==> src/rtl/cpu_trace_buffer.sv <==
// cpu_trace_buffer: circular trace capture of retiring pc, decode ir and data-memory writes
// with free-run, store-only and pc-triggered modes plus one-cycle indexed readback.
module cpu_trace_buffer #(
  parameter int PC_W = 16,
  parameter int IR_W = 16,
  parameter int AW = 8,
  parameter int DW = 16,
  parameter int DEPTH = 16,
  localparam int CW = $clog2(DEPTH) + 1,
  localparam int REC_W = PC_W + IR_W + 1 + AW + DW
) (
  input  logic             clk,
  input  logic             reset,
  input  logic             enable,
  input  logic             start,
  input  logic             stop,
  input  logic [1:0]       mode,
  input  logic [PC_W-1:0]  trig_pc,
  input  logic [CW-1:0]    post_len,
  input  logic [PC_W-1:0]  pc,
  input  logic [IR_W-1:0]  ir,
  input  logic             d_we,
  input  logic [AW-1:0]    d_addr,
  input  logic [DW-1:0]    d_data,
  input  logic             rd_req,
  input  logic [CW-1:0]    rd_idx,
  output logic             rd_valid,
  output logic [REC_W-1:0] rd_data,
  output logic [CW-1:0]    count,
  output logic             wrapped,
  output logic             busy,
  output logic             done
);
  localparam int PW = $clog2(DEPTH);
  localparam logic [CW-1:0] FULL = CW'(DEPTH);
  localparam logic [1:0] S_IDLE = 2'd0, S_ARMED = 2'd1, S_CAP = 2'd2, S_DONE = 2'd3;
  logic [1:0] r_state, r_mode;
  logic [PC_W-1:0] r_trig;
  logic [CW-1:0] r_len, r_count;
  logic [PW-1:0] r_ptr;
  logic r_wrapped;
  logic [REC_W-1:0] r_mem [DEPTH];
  logic w_idle, w_we, w_last;
  logic [PW-1:0] w_slot;
  logic [CW-1:0] w_cnt_inc;
  assign w_idle = r_state == S_IDLE || r_state == S_DONE;
  // a stop while armed must not let a coincident trigger record slip in
  assign w_we = r_state == S_CAP ? enable & (r_mode != 2'd1 | d_we)
              : r_state == S_ARMED & enable & ~stop & (pc == r_trig);
  assign w_cnt_inc = r_count + CW'(1);
  assign w_last = r_mode == 2'd2 && w_cnt_inc == r_len;
  assign w_slot = (r_wrapped ? r_ptr : '0) + rd_idx[PW-1:0];
  assign count = r_count;
  assign wrapped = r_wrapped;
  assign busy = r_state == S_ARMED || r_state == S_CAP;
  assign done = r_state == S_DONE;
  always_ff @(posedge clk)
    if (w_we) r_mem[r_ptr] <= {pc, ir, d_we, d_addr, d_data};
  always_ff @(posedge clk) begin
    if (reset) begin
      r_state <= S_IDLE;
      r_mode <= '0;
      r_trig <= '0;
      r_len <= '0;
      r_count <= '0;
      r_ptr <= '0;
      r_wrapped <= 1'b0;
      rd_valid <= 1'b0;
      rd_data <= '0;
    end else begin
      rd_valid <= w_idle & rd_req;
      if (w_idle & rd_req) rd_data <= rd_idx < r_count ? r_mem[w_slot] : '0;
      if (w_idle & start) begin
        r_state <= mode == 2'd2 ? S_ARMED : S_CAP;
        r_mode <= mode;
        r_trig <= trig_pc;
        r_len <= (post_len == '0 || post_len > FULL) ? FULL : post_len;
        r_count <= '0;
        r_ptr <= '0;
        r_wrapped <= 1'b0;
      end else begin
        if (w_we) begin
          r_ptr <= r_ptr + PW'(1);
          r_count <= r_count == FULL ? r_count : w_cnt_inc;
          if (r_count == FULL) r_wrapped <= 1'b1;
        end
        if (!w_idle & stop) r_state <= S_DONE;
        else if (w_we) r_state <= w_last ? S_DONE : S_CAP;
      end
    end
  end
endmodule

==> config.mk <==
export PLATFORM = ihp-sg13g2
export DESIGN_NAME = cpu_trace_buffer
export DESIGN_NICKNAME = d
export VERILOG_FILES = /design/src/rtl/cpu_trace_buffer.sv
export SDC_FILE = /design/constraint.sdc
export NUM_CORES = 1
export LEC_CHECK = 0
export ABC_AREA = 1
export BUFFER_PORTS_ARGS = -buffer_cell sg13g2_buf_2
export CORE_AREA = 18 18 677 680
export DETAILED_ROUTE_END_ITERATION = 12
export DIE_AREA = 0 0 695 698
export GPL_ROUTABILITY_DRIVEN = 0
export PLACE_DENSITY = 0.45
export SYNTH_ARGS = -nofsm -noshare
export SYNTH_HDL_FRONTEND = slang
export SYNTH_SLANG_ARGS = --single-unit
==> constraint.sdc <==
create_clock -name clk -period 1.4 [get_ports clk]
set_input_delay 0.14 -clock clk [delete_from_list [all_inputs] [get_ports clk]]
set_output_delay 0.14 -clock clk [all_outputs]
set_load 0.02 [all_outputs]
==> After elaboration in Yosys (flattened, before gate mapping) <==
Memory sizes are Yosys's and may differ from the RTL's.
Cells that the tools add are included.
W data, S select, Z words.
{ "totals": {"ff_bits": 93, "memories": 1, "in_bits": 91, "elab_cells": 56, "ramBits": 912} }
{ "op_classes": {"addsub": 3, "n_mux": 11, "eq_ne": 9, "bitwise": 10, "reduce_logical": 11, "order_cmp": 2} }
{ "memory_table": {"columns": ["memory", "depth", "word_bits", "rd", "rd_clocked_by_memory_dff", "wr", "line", "rtl"], "rows": [
  ["r_mem", 16, 57, 1, 0, 1, "42", "logic [REC_W-1:0] r_mem [DEPTH];"]
]} }
{ "ops": {"columns": ["operator", "n"], "rows": [
  ["$mux W57", 1],
  ["$eq A16 B16 Y1", 1],
  ["$eq A2 B2 Y1 const B", 4],
  ["$mux W2", 4],
  ["$and A1 B1 Y1", 7],
  ["$add A5 B1 Y5 const B", 1],
  ["$eq A5 B5 Y1", 1],
  ["$eq A5 B5 Y1 const B", 1],
  ["$gt A5 B5 Y1 const B", 1],
  ["$logic_not A5 Y1", 1],
  ["$lt A5 B5 Y1", 1],
  ["$mux W5", 1],
  ["$add A4 B1 Y4 const B", 1],
  ["$add A4 B4 Y4", 1],
  ["$mux W1", 4],
  ["$mux W4", 1],
  ["$reduce_and A2 Y1", 2],
  ["$logic_or A1 B1 Y1", 3],
  ["$reduce_bool A3 Y1", 1],
  ["$eq A2 B1 Y1 const B", 1],
  ["$logic_not A2 Y1", 1],
  ["$ne A2 B1 Y1 const B", 1],
  ["$not A1 Y1", 2],
  ["$reduce_or A2 Y1", 1],
  ["3 further kinds", 3]
]} }

==> Logic depth before layout (Yosys ltp) <==
Gate-level depths: netlist of the first run.
{ "depth": {"ltp_word": 8, "ltp_mapped": 17, "ltp_nobuf": 11} }

==> Least setup slack after synthesis of the first run <==
OpenSTA, ideal clock, no wires.
{ "synth_path": {"path_type": "register to register", "startpoint": "reg r_state[0]", "endpoint": "mem r_mem[5][26] (netlist name)", "arrival_ns": 1.279, "slack_ns": 0.001, "path_buffers": 7, "path_stages_with_launch": 14, "setup_time_ns": 0.120, "required_ns": 1.280, "path_cell_list": "dfrbpq_1 > buf_4 > nand4_1 > nor4_2 > nand3_1 > buf_4 > nand2_2 > buf_8 > buf_16 > buf_16 > buf_16 > buf_16 > nand4_1 > nand2_2"} }
{ "synth_via": {"elab_chain_len": 7, "elab_cells_between_ends": 8} }
{ "synth_rtl": {"columns": ["item", "line", "rtl"], "rows": [
  ["start, declared", "37", "logic [1:0] r_state, r_mode;"],
  ["start signal, assigned", "74", "r_state <= mode == 2'd2 ? S_ARMED : S_CAP;"],
  ["start signal, assigned", "88", "else if (w_we) r_state <= w_last ? S_DONE : S_CAP;"],
  ["$eq A2 B1 Y1", "49", ": r_state == S_ARMED & enable & ~stop & (pc == r_trig);"],
  ["$and A1 B1 Y1 (3 in a row)", "49", null],
  ["$mux W1 (*)", "48", "assign w_we = r_state == S_CAP ? enable & (r_mode != 2'd1 | d_we)"],
  ["$mux W1 (*)", "58", "if (w_we) r_mem[r_ptr] <= {pc, ir, d_we, d_addr, d_data};"],
  ["$mux W1 (not written as such) (*)", "58", null],
  ["end, declared", "42", null]
]} }
Every way passes the cells marked *; elsewhere a longest branch is shown, timed or not.

==> Worst setup path after layout of the first run <==
{ "layout_path": {"startpoint": "reg r_wrapped, in the netlist wrapped", "endpoint": "reg rd_data[55]"} }
{ "layout_via": {"elab_chain_len": 4} }
{ "layout_rtl": {"columns": ["item", "line", "rtl"], "rows": [
  ["start, declared", "41", "logic r_wrapped;"],
  ["start signal, assigned", "67", "r_wrapped <= 1'b0;"],
  ["start signal, assigned", "80", "r_wrapped <= 1'b0;"],
  ["start signal, assigned", "85", "if (r_count == FULL) r_wrapped <= 1'b1;"],
  ["$mux W4", "52", "assign w_slot = (r_wrapped ? r_ptr : '0) + rd_idx[PW-1:0];"],
  ["$add A4 B4 Y4", "52", null],
  ["$mem_v2 Z16 W57", null, null],
  ["$mux W57", "72", "if (w_idle & rd_req) rd_data <= rd_idx < r_count ? r_mem[w_slot] : '0;"],
  ["end signal, assigned", "72", null],
  ["end, declared", "28", "output logic [REC_W-1:0] rd_data,"]
]} }
No other way between the ends.
A chain may end at the register's enable or synchronous reset.

==> results of run 1 <==
per-layer routing:
layer	vias up	GRT usage [%]	part of all wire, %
Metal3	840	13.6	48
Metal1	28000	-	-
Metal5	-	0	0.027
Metal4	12	0.0777	2.0
Metal2	24100	17.6	50
per-stage QoR:
stage / cells / util [%] / setup WS [ps] / setup TNS, ps
6_report: 9497 / 32.8 / -365 / -227970
2_1_floorplan: 8302 / - / 0.588 / 0
5_1_grt: 9496 / 32.8 / -502 / -401790
3_5_place_dp: 9114 / 28.7 / -634 / -453680
3_3_place_gp: 9109 / 28.7 / -601 / -448680
4_1_cts: 9449 / 32.0 / -414 / -313810
flip-flops by register name, summed over array words and instances (netlist names):
signal	cells
r_ptr	4
r_state	2
rd_valid	1
rd_data	57
r_len	5
r_trig	16
wrapped	1
count	5
r_mem	912
r_mode	2
worst max path at each step:
stage               start            to  cells after the start
2_1_floorplan  r_state[0]  r_mem[5][26]                     13
3_5_place_dp       pc[13]  r_mem[2][19]                     13
3_3_place_gp       pc[13]   r_mem[4][0]                     12
4_1_cts           wrapped   rd_data[46]                     15
5_1_grt           wrapped   rd_data[53]                     15
6_report          wrapped   rd_data[55]                     16
power groups by stage:
| stage | logic (uW) | registers, uW | clock network, uW |
|---|---|---|---|
| global route | 11300 | 41800 | 30000 |
| CTS | 9920 | 41700 | 28800 |
| finish | 10300 | 41700 | 28400 |
| detailed placement | 8820 | 42000 | 0 |
| global placement | 8770 | 42000 | 0 |
| floorplan | 6430 | 41800 | 0 |
final cells by class:
cell class                 instances  area share (%)
inverter                          54           0.269
multi-input combinational       5452            32.8
antenna                            1         0.00383
clock inverter                     2         0.00766
clock buffer                     179            5.70
sequential                      1005            34.6
tie                             1005            5.13
timing repair buffer            1799            21.4
cell usage in the layout, fill, tap and decap left out, drive strengths merged:
| cell type | instances |
|---|---|
| nand2 | 3875 |
| buf | 1897 |
| tiehi | 1005 |
| dfrbpq | 1005 |
| nand3 | 716 |
| nand4 | 689 |
| dlygate4sd3 | 81 |
| a21oi | 69 |
| inv | 56 |
| o21ai | 29 |
| nor2 | 26 |
| xnor2 | 20 |
| nand2b | 6 |
| nor3 | 6 |
| a22oi | 5 |
| nor2b | 4 |
| xor2 | 2 |
| nand3b | 2 |
| nor4 | 2 |
| antennanp | 1 |
| or2 | 1 |
cell families (layout without fill, tap and decap cells):
group | count (synthesis) | count (layout) | share of synthesized area, %
flip-flops | 1005 | 1005 | 45.6
buffers and inverters | 840 | 2034 | 12.6
AND/OR/NAND/NOR | 5327 | 5327 | 40.6
AO/OA/AOI/OAI | 103 | 103 | 0.879
XOR/XNOR | 22 | 22 | 0.296
other | 1 | 1006 | 0.00672
repair_timing:
| item | 4_1_cts | 5_1_grt |
|---|---|---|
| resized for setup | 537 | 405 |
| hold buffers | 81 | 0 |
| setup buffers | 84 | 63 |
| pin swaps | 86 | 140 |
| setup endpoints to repair | 982 | 1006 |
| endpoints found under the hold margin | 593 | 0 |
worst register-to-register path, stage delays in order, from the launching register on:
cell and delay (ps):
dfrbpq_2 220, nand2_2 70, buf_1 80, nor2_2 70
buf_2 100, xnor2_1 110, buf_8 150, buf_16 110
buf_16 80, buf_16 80, buf_1 90, nand2_1 50
nand3_1 50, nand2_1 80, nand2_1 50, nand3_1 160
a21oi_1 100
==> flow_summary.yaml, run 1 <==
timing:
  drv_slew: 0
  setup_slack_of_the_critical_path_after_layout_ps: -365
  max_clock_freq_mhz: 567
  finalSetupViolCount: 979
  max_slew.worst_pin.slew_ps: 286
  timing.hold.ws_ps: 152
  hold_violation_count_in_the_final_report: 0
  final_period_minus_worst_setup_slack_ps: 1760
  clock-skew-final_ps: 13.3
  slew_headroom_pct: 88.6
  fin_crit_sh_pct: 126
  max_fanout_violation_count: 1
  setup_repair_after_global_routing_missed_its_margin: "yes"
route:
  wl_um: 296000
  avgViaCountPerCell: 5.58
  detail_route.wl_per_cell_um: 31.2
  wl_metal2_um: 149000
  detailroute.wirelength.metal3_um: 141000
  drt_pre_antenna_iters: 7
  drt_drc_violations_left: 0
  drt_iter0_drc: 2345
  ant_nets: 0
  routed-via-count: 52900
  wl_metal4_um: 5900
logic_synthesis:
  netlist-cell-type-count: 29
  synthesis.instances: 7298
  synth.ff_latch_count: 1005
  most_instantiated_library_cell_after_synthesis: "nand2_1"
  yosysTopAreaCell: "dfrbpq_1"
  synth.yosys.warnings: 1
  synth.cell_area_sq_um: 108000
  postSynthAreaPerCell_sq_um: 14.8
  synth_top_area_share_pct: 45.6
  synthTopCellsByArea: "dfrbpq_1 46%, nand2_1 24%, nand4_1 6.9%, nand3_1 6.0%, buf_16 4.3%"
  synth_sequential_area_ratio_pct: 45.6
  post_synth_most_frequent_cells: "3510 x nand2_1, 1005 x dfrbpq_1, 716 x nand3_1"
  synth_top_flop_cell: "dfrbpq_1"
finish:
  fillerInstances: 28600
  footprint_of_the_multi_input_gates_sq_um: 46700
  post_route_cells_drive_above_1_share_pct: 22.1
  finish.net_count: 9584
  regArea_sq_um: 49200
  synthToLayoutAreaGrowth_pct: 31.7
  fin_area_sq_um: 142000
die:
  std_cell_rows: 174
  well_tap_count: 0
  chipWidth_um: 695
  fp.dieArea_sq_um: 485000
  boundaryPins: 157
  floorplan.core_area_sq_um: 433000
  y_dimension_of_the_die_um: 698
  initial_core_util_pct: 24.9
setup_path:
  reg2reg_depth: 16
  r2r_start: "wrapped"
  buffers_inverters_on_critical_path: 7
  critical_path_peak_fanout: 7
  crit_path_end_kind: "flip-flop"
  cp_slowest_cell: "dfrbpq_2"
  r2r_end: "rd_data[55]"
  worst-r2r-setup-slack_ps: -360
  crit_path_max_incr_delay_ps: 220
  path_delay_family: "buffers and inverters"
  critPathKind: "flip-flop to flip-flop"
  crit_chain: "nand2_2 -> buf_1 -> nor2_2 -> buf_2 -> xnor2_1 -> buf_8 -> buf_16 -> buf_16 -> buf_16 -> buf_1 -> nand2_1 -> nand3_1 -> nand2_1 -> nand2_1 -> nand3_1 -> a21oi_1"
  cp.arrival_ps: 2080
  critical_path.startpoint_type: "flip-flop"
  required_ps: 1710
clock_network:
  cts.path.max_buffers: 4
  cts.sinks: 1005
  worst_skew_late_latency_ps: 450
  h-tree-depth: 5
  tritoncts.num_buffers: 176
  tritoncts: "built"
  clk_pin_slew_worst_paths_ps: 20
  cts.root.buffer_cell: "buf_16"
run_status:
  status: "finished with violations"
  failing_checks: "max-fanout violations, negative setup slack"
power:
  power_density_nw_per_um2: 566
  p_leak_uw: 19.1
  net-switching-power_uw: 15800
  worst_ir_drop_vdd_uv: 33000
  netSwitchingFraction_pct: 19.7
  power.share.clock_pct: 35.3
  total_power_uw: 80400
  cellInternalPower_uw: 64600
  pwr-share-comb_pct: 12.8
  sequentialPowerShare_pct: 51.8
place:
  hpwl_um: 228000
  placedInstanceArea_sq_um: 124000
  io_buffers: 156
global_routing:
  wire_length_of_the_first_global_routing_pass_um: 431000
  grt_pass1_vias: 54900
  overflow: 0
  track_usage_pct: 7.73
  grt_antenna_before_repair: 5
  grt_start_max_net_pins: 17
min_path:
  hold_path_startpoint: "stop"
  min-delay-path-class: "primary input to flip-flop"
  min_delay_worst_endpoint: "r_state[0]"
  hold_path_depth: 8
job:
  timing.max_cap.violations: 0
(Power assumes the default switching activity.)
==> run 2: changes to the inputs <==
- HOLD_SLACK_MARGIN: default -> 0.15
- PLACE_DENSITY: 0.45 -> 0.44
- clock period: 1.4 -> 1.7 ns (I/O delays scaled with it)
==> run 2 against run 1 <==
The run still ends with max-fanout violations, negative setup slack unresolved. Cell area rose by 1.6%. Power fell by 18%. Hold slack improved by 130 ps. Clock power fell by 18%. Critical path depth rose by 4. Sequential power fell by 18%. First-iteration DRC count rose by 6.9%. Non-clock buffer count fell by 44. Register-to-register slack improved by 320 ps. Sequential share of layout area fell by 0.53 points. Critical endpoint is now r_mem[13][37].
==> flow_summary.yaml, run 2 (same netlist as run 1, synthesis figures left out) <==
global_routing:
  wire_length_of_the_first_global_routing_pass_um: 436000
  track_usage_pct: 7.84
  grt_pass1_vias: 55300
  grt_start_max_net_pins: 17
  grt_antenna_before_repair: 1
  overflow: 0
place:
  io_buffers: 156
  hpwl_um: 230000
  placedCellCount: 9040
  placedInstanceArea_sq_um: 122000
die:
  boundaryPins: 157
  fp.dieArea_sq_um: 485000
  initial_core_util_pct: 24.9
  chipWidth_um: 695
  floorplan.core_area_sq_um: 433000
  well_tap_count: 0
  y_dimension_of_the_die_um: 698
  std_cell_rows: 174
setup_path:
  reg2reg_depth: 18
  critPathKind: "primary input to flip-flop"
  critical_path_cell_count: 20
  critical_path.startpoint_type: "primary input"
  cp_slowest_cell: "dlygate4sd3_1"
  buffers_inverters_on_critical_path: 12
  path_delay_family: "buffers and inverters"
  r2r_end: "r_mem[13][37]"
  critical_path_peak_fanout: 8
  critical-path-top-cell-by-count: "buf_16"
  required_ps: 2020
  crit_chain: "dlygate4sd3_1 -> buf_2 -> inv_2 -> a22oi_1 -> nand4_1 -> nor2_2 -> nand3_1 -> buf_4 -> nand2_2 -> buf_8 -> buf_16 -> buf_8 -> nand3_1 -> buf_4 -> buf_16 -> inv_16 -> buf_16 -> buf_16 -> nand2_2 -> nand2_2"
  r2r_start: "r_trig[10]"
  worst-r2r-setup-slack_ps: -40
  crit_path_max_incr_delay_ps: 350
  cp.arrival_ps: 2100
  crit_path_end_kind: "flip-flop"
job:
  timing.max_cap.violations: 0
route:
  wl_metal4_um: 5230
  drt_drc_violations_left: 0
  avgViaCountPerCell: 5.59
  drt_pre_antenna_iters: 5
  detail_route.wl_per_cell_um: 32.0
  wl_metal2_um: 154000
  ant_nets: 0
  wl_um: 302000
  detailroute.wirelength.metal3_um: 143000
  routed-via-count: 52800
  drt_iter0_drc: 2506
clock_network:
  tritoncts.num_buffers: 175
  tritoncts: "built"
  worst_skew_late_latency_ps: 440
  cts.root.buffer_cell: "buf_16"
  cts.path.max_buffers: 4
  cts.sinks: 1005
  h-tree-depth: 5
  clk_pin_slew_worst_paths_ps: 30
min_path:
  min_delay_worst_endpoint: "r_mem[1][25]"
  min-delay-path-class: "flip-flop to flip-flop"
  hold_path_startpoint: "r_mem[1][25]"
  hold_path_depth: 2
power:
  pwr-share-comb_pct: 12.8
  total_power_uw: 66100
  net-switching-power_uw: 13100
  worst_ir_drop_vdd_uv: 32100
  sequentialPowerShare_pct: 52.0
  cellInternalPower_uw: 53000
  power.share.clock_pct: 35.3
  netSwitchingFraction_pct: 19.8
  p_leak_uw: 19.1
  power_density_nw_per_um2: 458
timing:
  max_clock_freq_mhz: 562
  final_period_minus_worst_setup_slack_ps: 1780
  setup_repair_after_global_routing_missed_its_margin: "yes"
  setup_slack_of_the_critical_path_after_layout_ps: -78.3
  clock-skew-final_ps: 13.6
  finalSetupTns_ps: -6210
  max_slew.worst_pin.slew_ps: 295
  hold_violation_count_in_the_final_report: 0
  drv_slew: 0
  finalSetupViolCount: 181
  fin_crit_sh_pct: 105
  max_fanout_violation_count: 2
  slew_headroom_pct: 88.2
finish:
  finish.net_count: 9539
  top_register: "r_mem"
  fin_area_sq_um: 144000
  synthToLayoutAreaGrowth_pct: 33.7
  layout.cells.most_common_list: "2593 x nand2_1, 1282 x nand2_2, 1005 x tiehi, 1000 x dfrbpq_1, 716 x nand3_1"
  post_route_cells_drive_above_1_share_pct: 27.1
  flip_flop_count_of_the_largest_register_all_copies_and_words_added: 912
  most_common_library_cell_in_the_layout_ignoring_fill_and_taps: "nand2_1"
  top_regs: "r_mem x912, rd_data x57, r_trig x16"
  fillerInstances: 28400
  finish.utilization_pct: 33.3
  stdcell_count: 9451
run_status:
  status: "finished with violations"
  failing_checks: "max-fanout violations, negative setup slack"
==> run 2: cell types whose count changed in the layout (fill, tap and decap cells not counted), sizes merged <==
cell	change
buf	-82
dlygate4sd3	+36
==> run 2: worst max-delay path by stage <==
stage,from,endpoint,slack [ps]
3_3_place_gp,pc[0],r_mem[15][28],-380
3_5_place_dp,pc[0],r_mem[5][3],-430
2_1_floorplan,pc[8],r_mem[5][26],300
4_1_cts,r_trig[13],r_mem[13][20],-100
5_1_grt,r_state[1],r_mem[1][25],-180
6_report,pc[0],r_mem[13][37],-80
==> run 2: repair_timing <==
| item | in CTS | in global routing |
|---|---|---|
| cloned | 0 | 0 |
| setup buffers | 87 | 59 |
| resized for setup | 602 | 1077 |
| endpoints found under the hold margin | 790 | 0 |
| pin swaps | 120 | 162 |
| endpoints found under the setup margin | 961 | 986 |
| hold buffers | 117 | 0 |
==> run 2: power groups by stage <==
stage          combinational [uW]  sequential [uW]  clock, uW
5_1_grt                      9220            34500      24500
6_report                     8440            34400      23300
2_1_floorplan                5290            34500          0
4_1_cts                      7810            34400      23600
3_3_place_gp                 6720            34600          0
3_5_place_dp                 6760            34600          0
==> run 2: tightest hold or removal path: stages (launching register included) <==
cell and delay (ps):
dfrbpq_1 180, nand2_2 40, nand2_2 30
==> run 2: stage by stage <==
stage	hold slack (ps)	setup WS, ps
4_1_cts	154	-99.6
3_3_place_gp	274	-382
2_1_floorplan	265	296
3_5_place_dp	277	-433
5_1_grt	179	-178
6_report	282	-78.3
==> run 2: layout make-up <==
class	instances	area [sq um]	area share [%]
Tie cell	1005	7290	5.05
Clock inverter	2	12.7	0.00880
Timing Repair Buffer	1755	30900	21.4
Inverter	54	392	0.271
Antenna cell	1	5.44	0.00377
Clock buffer	177	8030	5.56
Multi-Input combinational cell	5452	48500	33.6
Sequential cell	1005	49200	34.1
==> run 2: per-layer routing <==
metal / track usage (%) / vias to the layer above / share of wire [%]
Metal1: - / 27900 / -
Metal2: 17.9 / 24200 / 51
Metal3: 13.8 / 712 / 47
Metal4: 0.0464 / 0 / 1.7
Metal5: 0 / - / 0
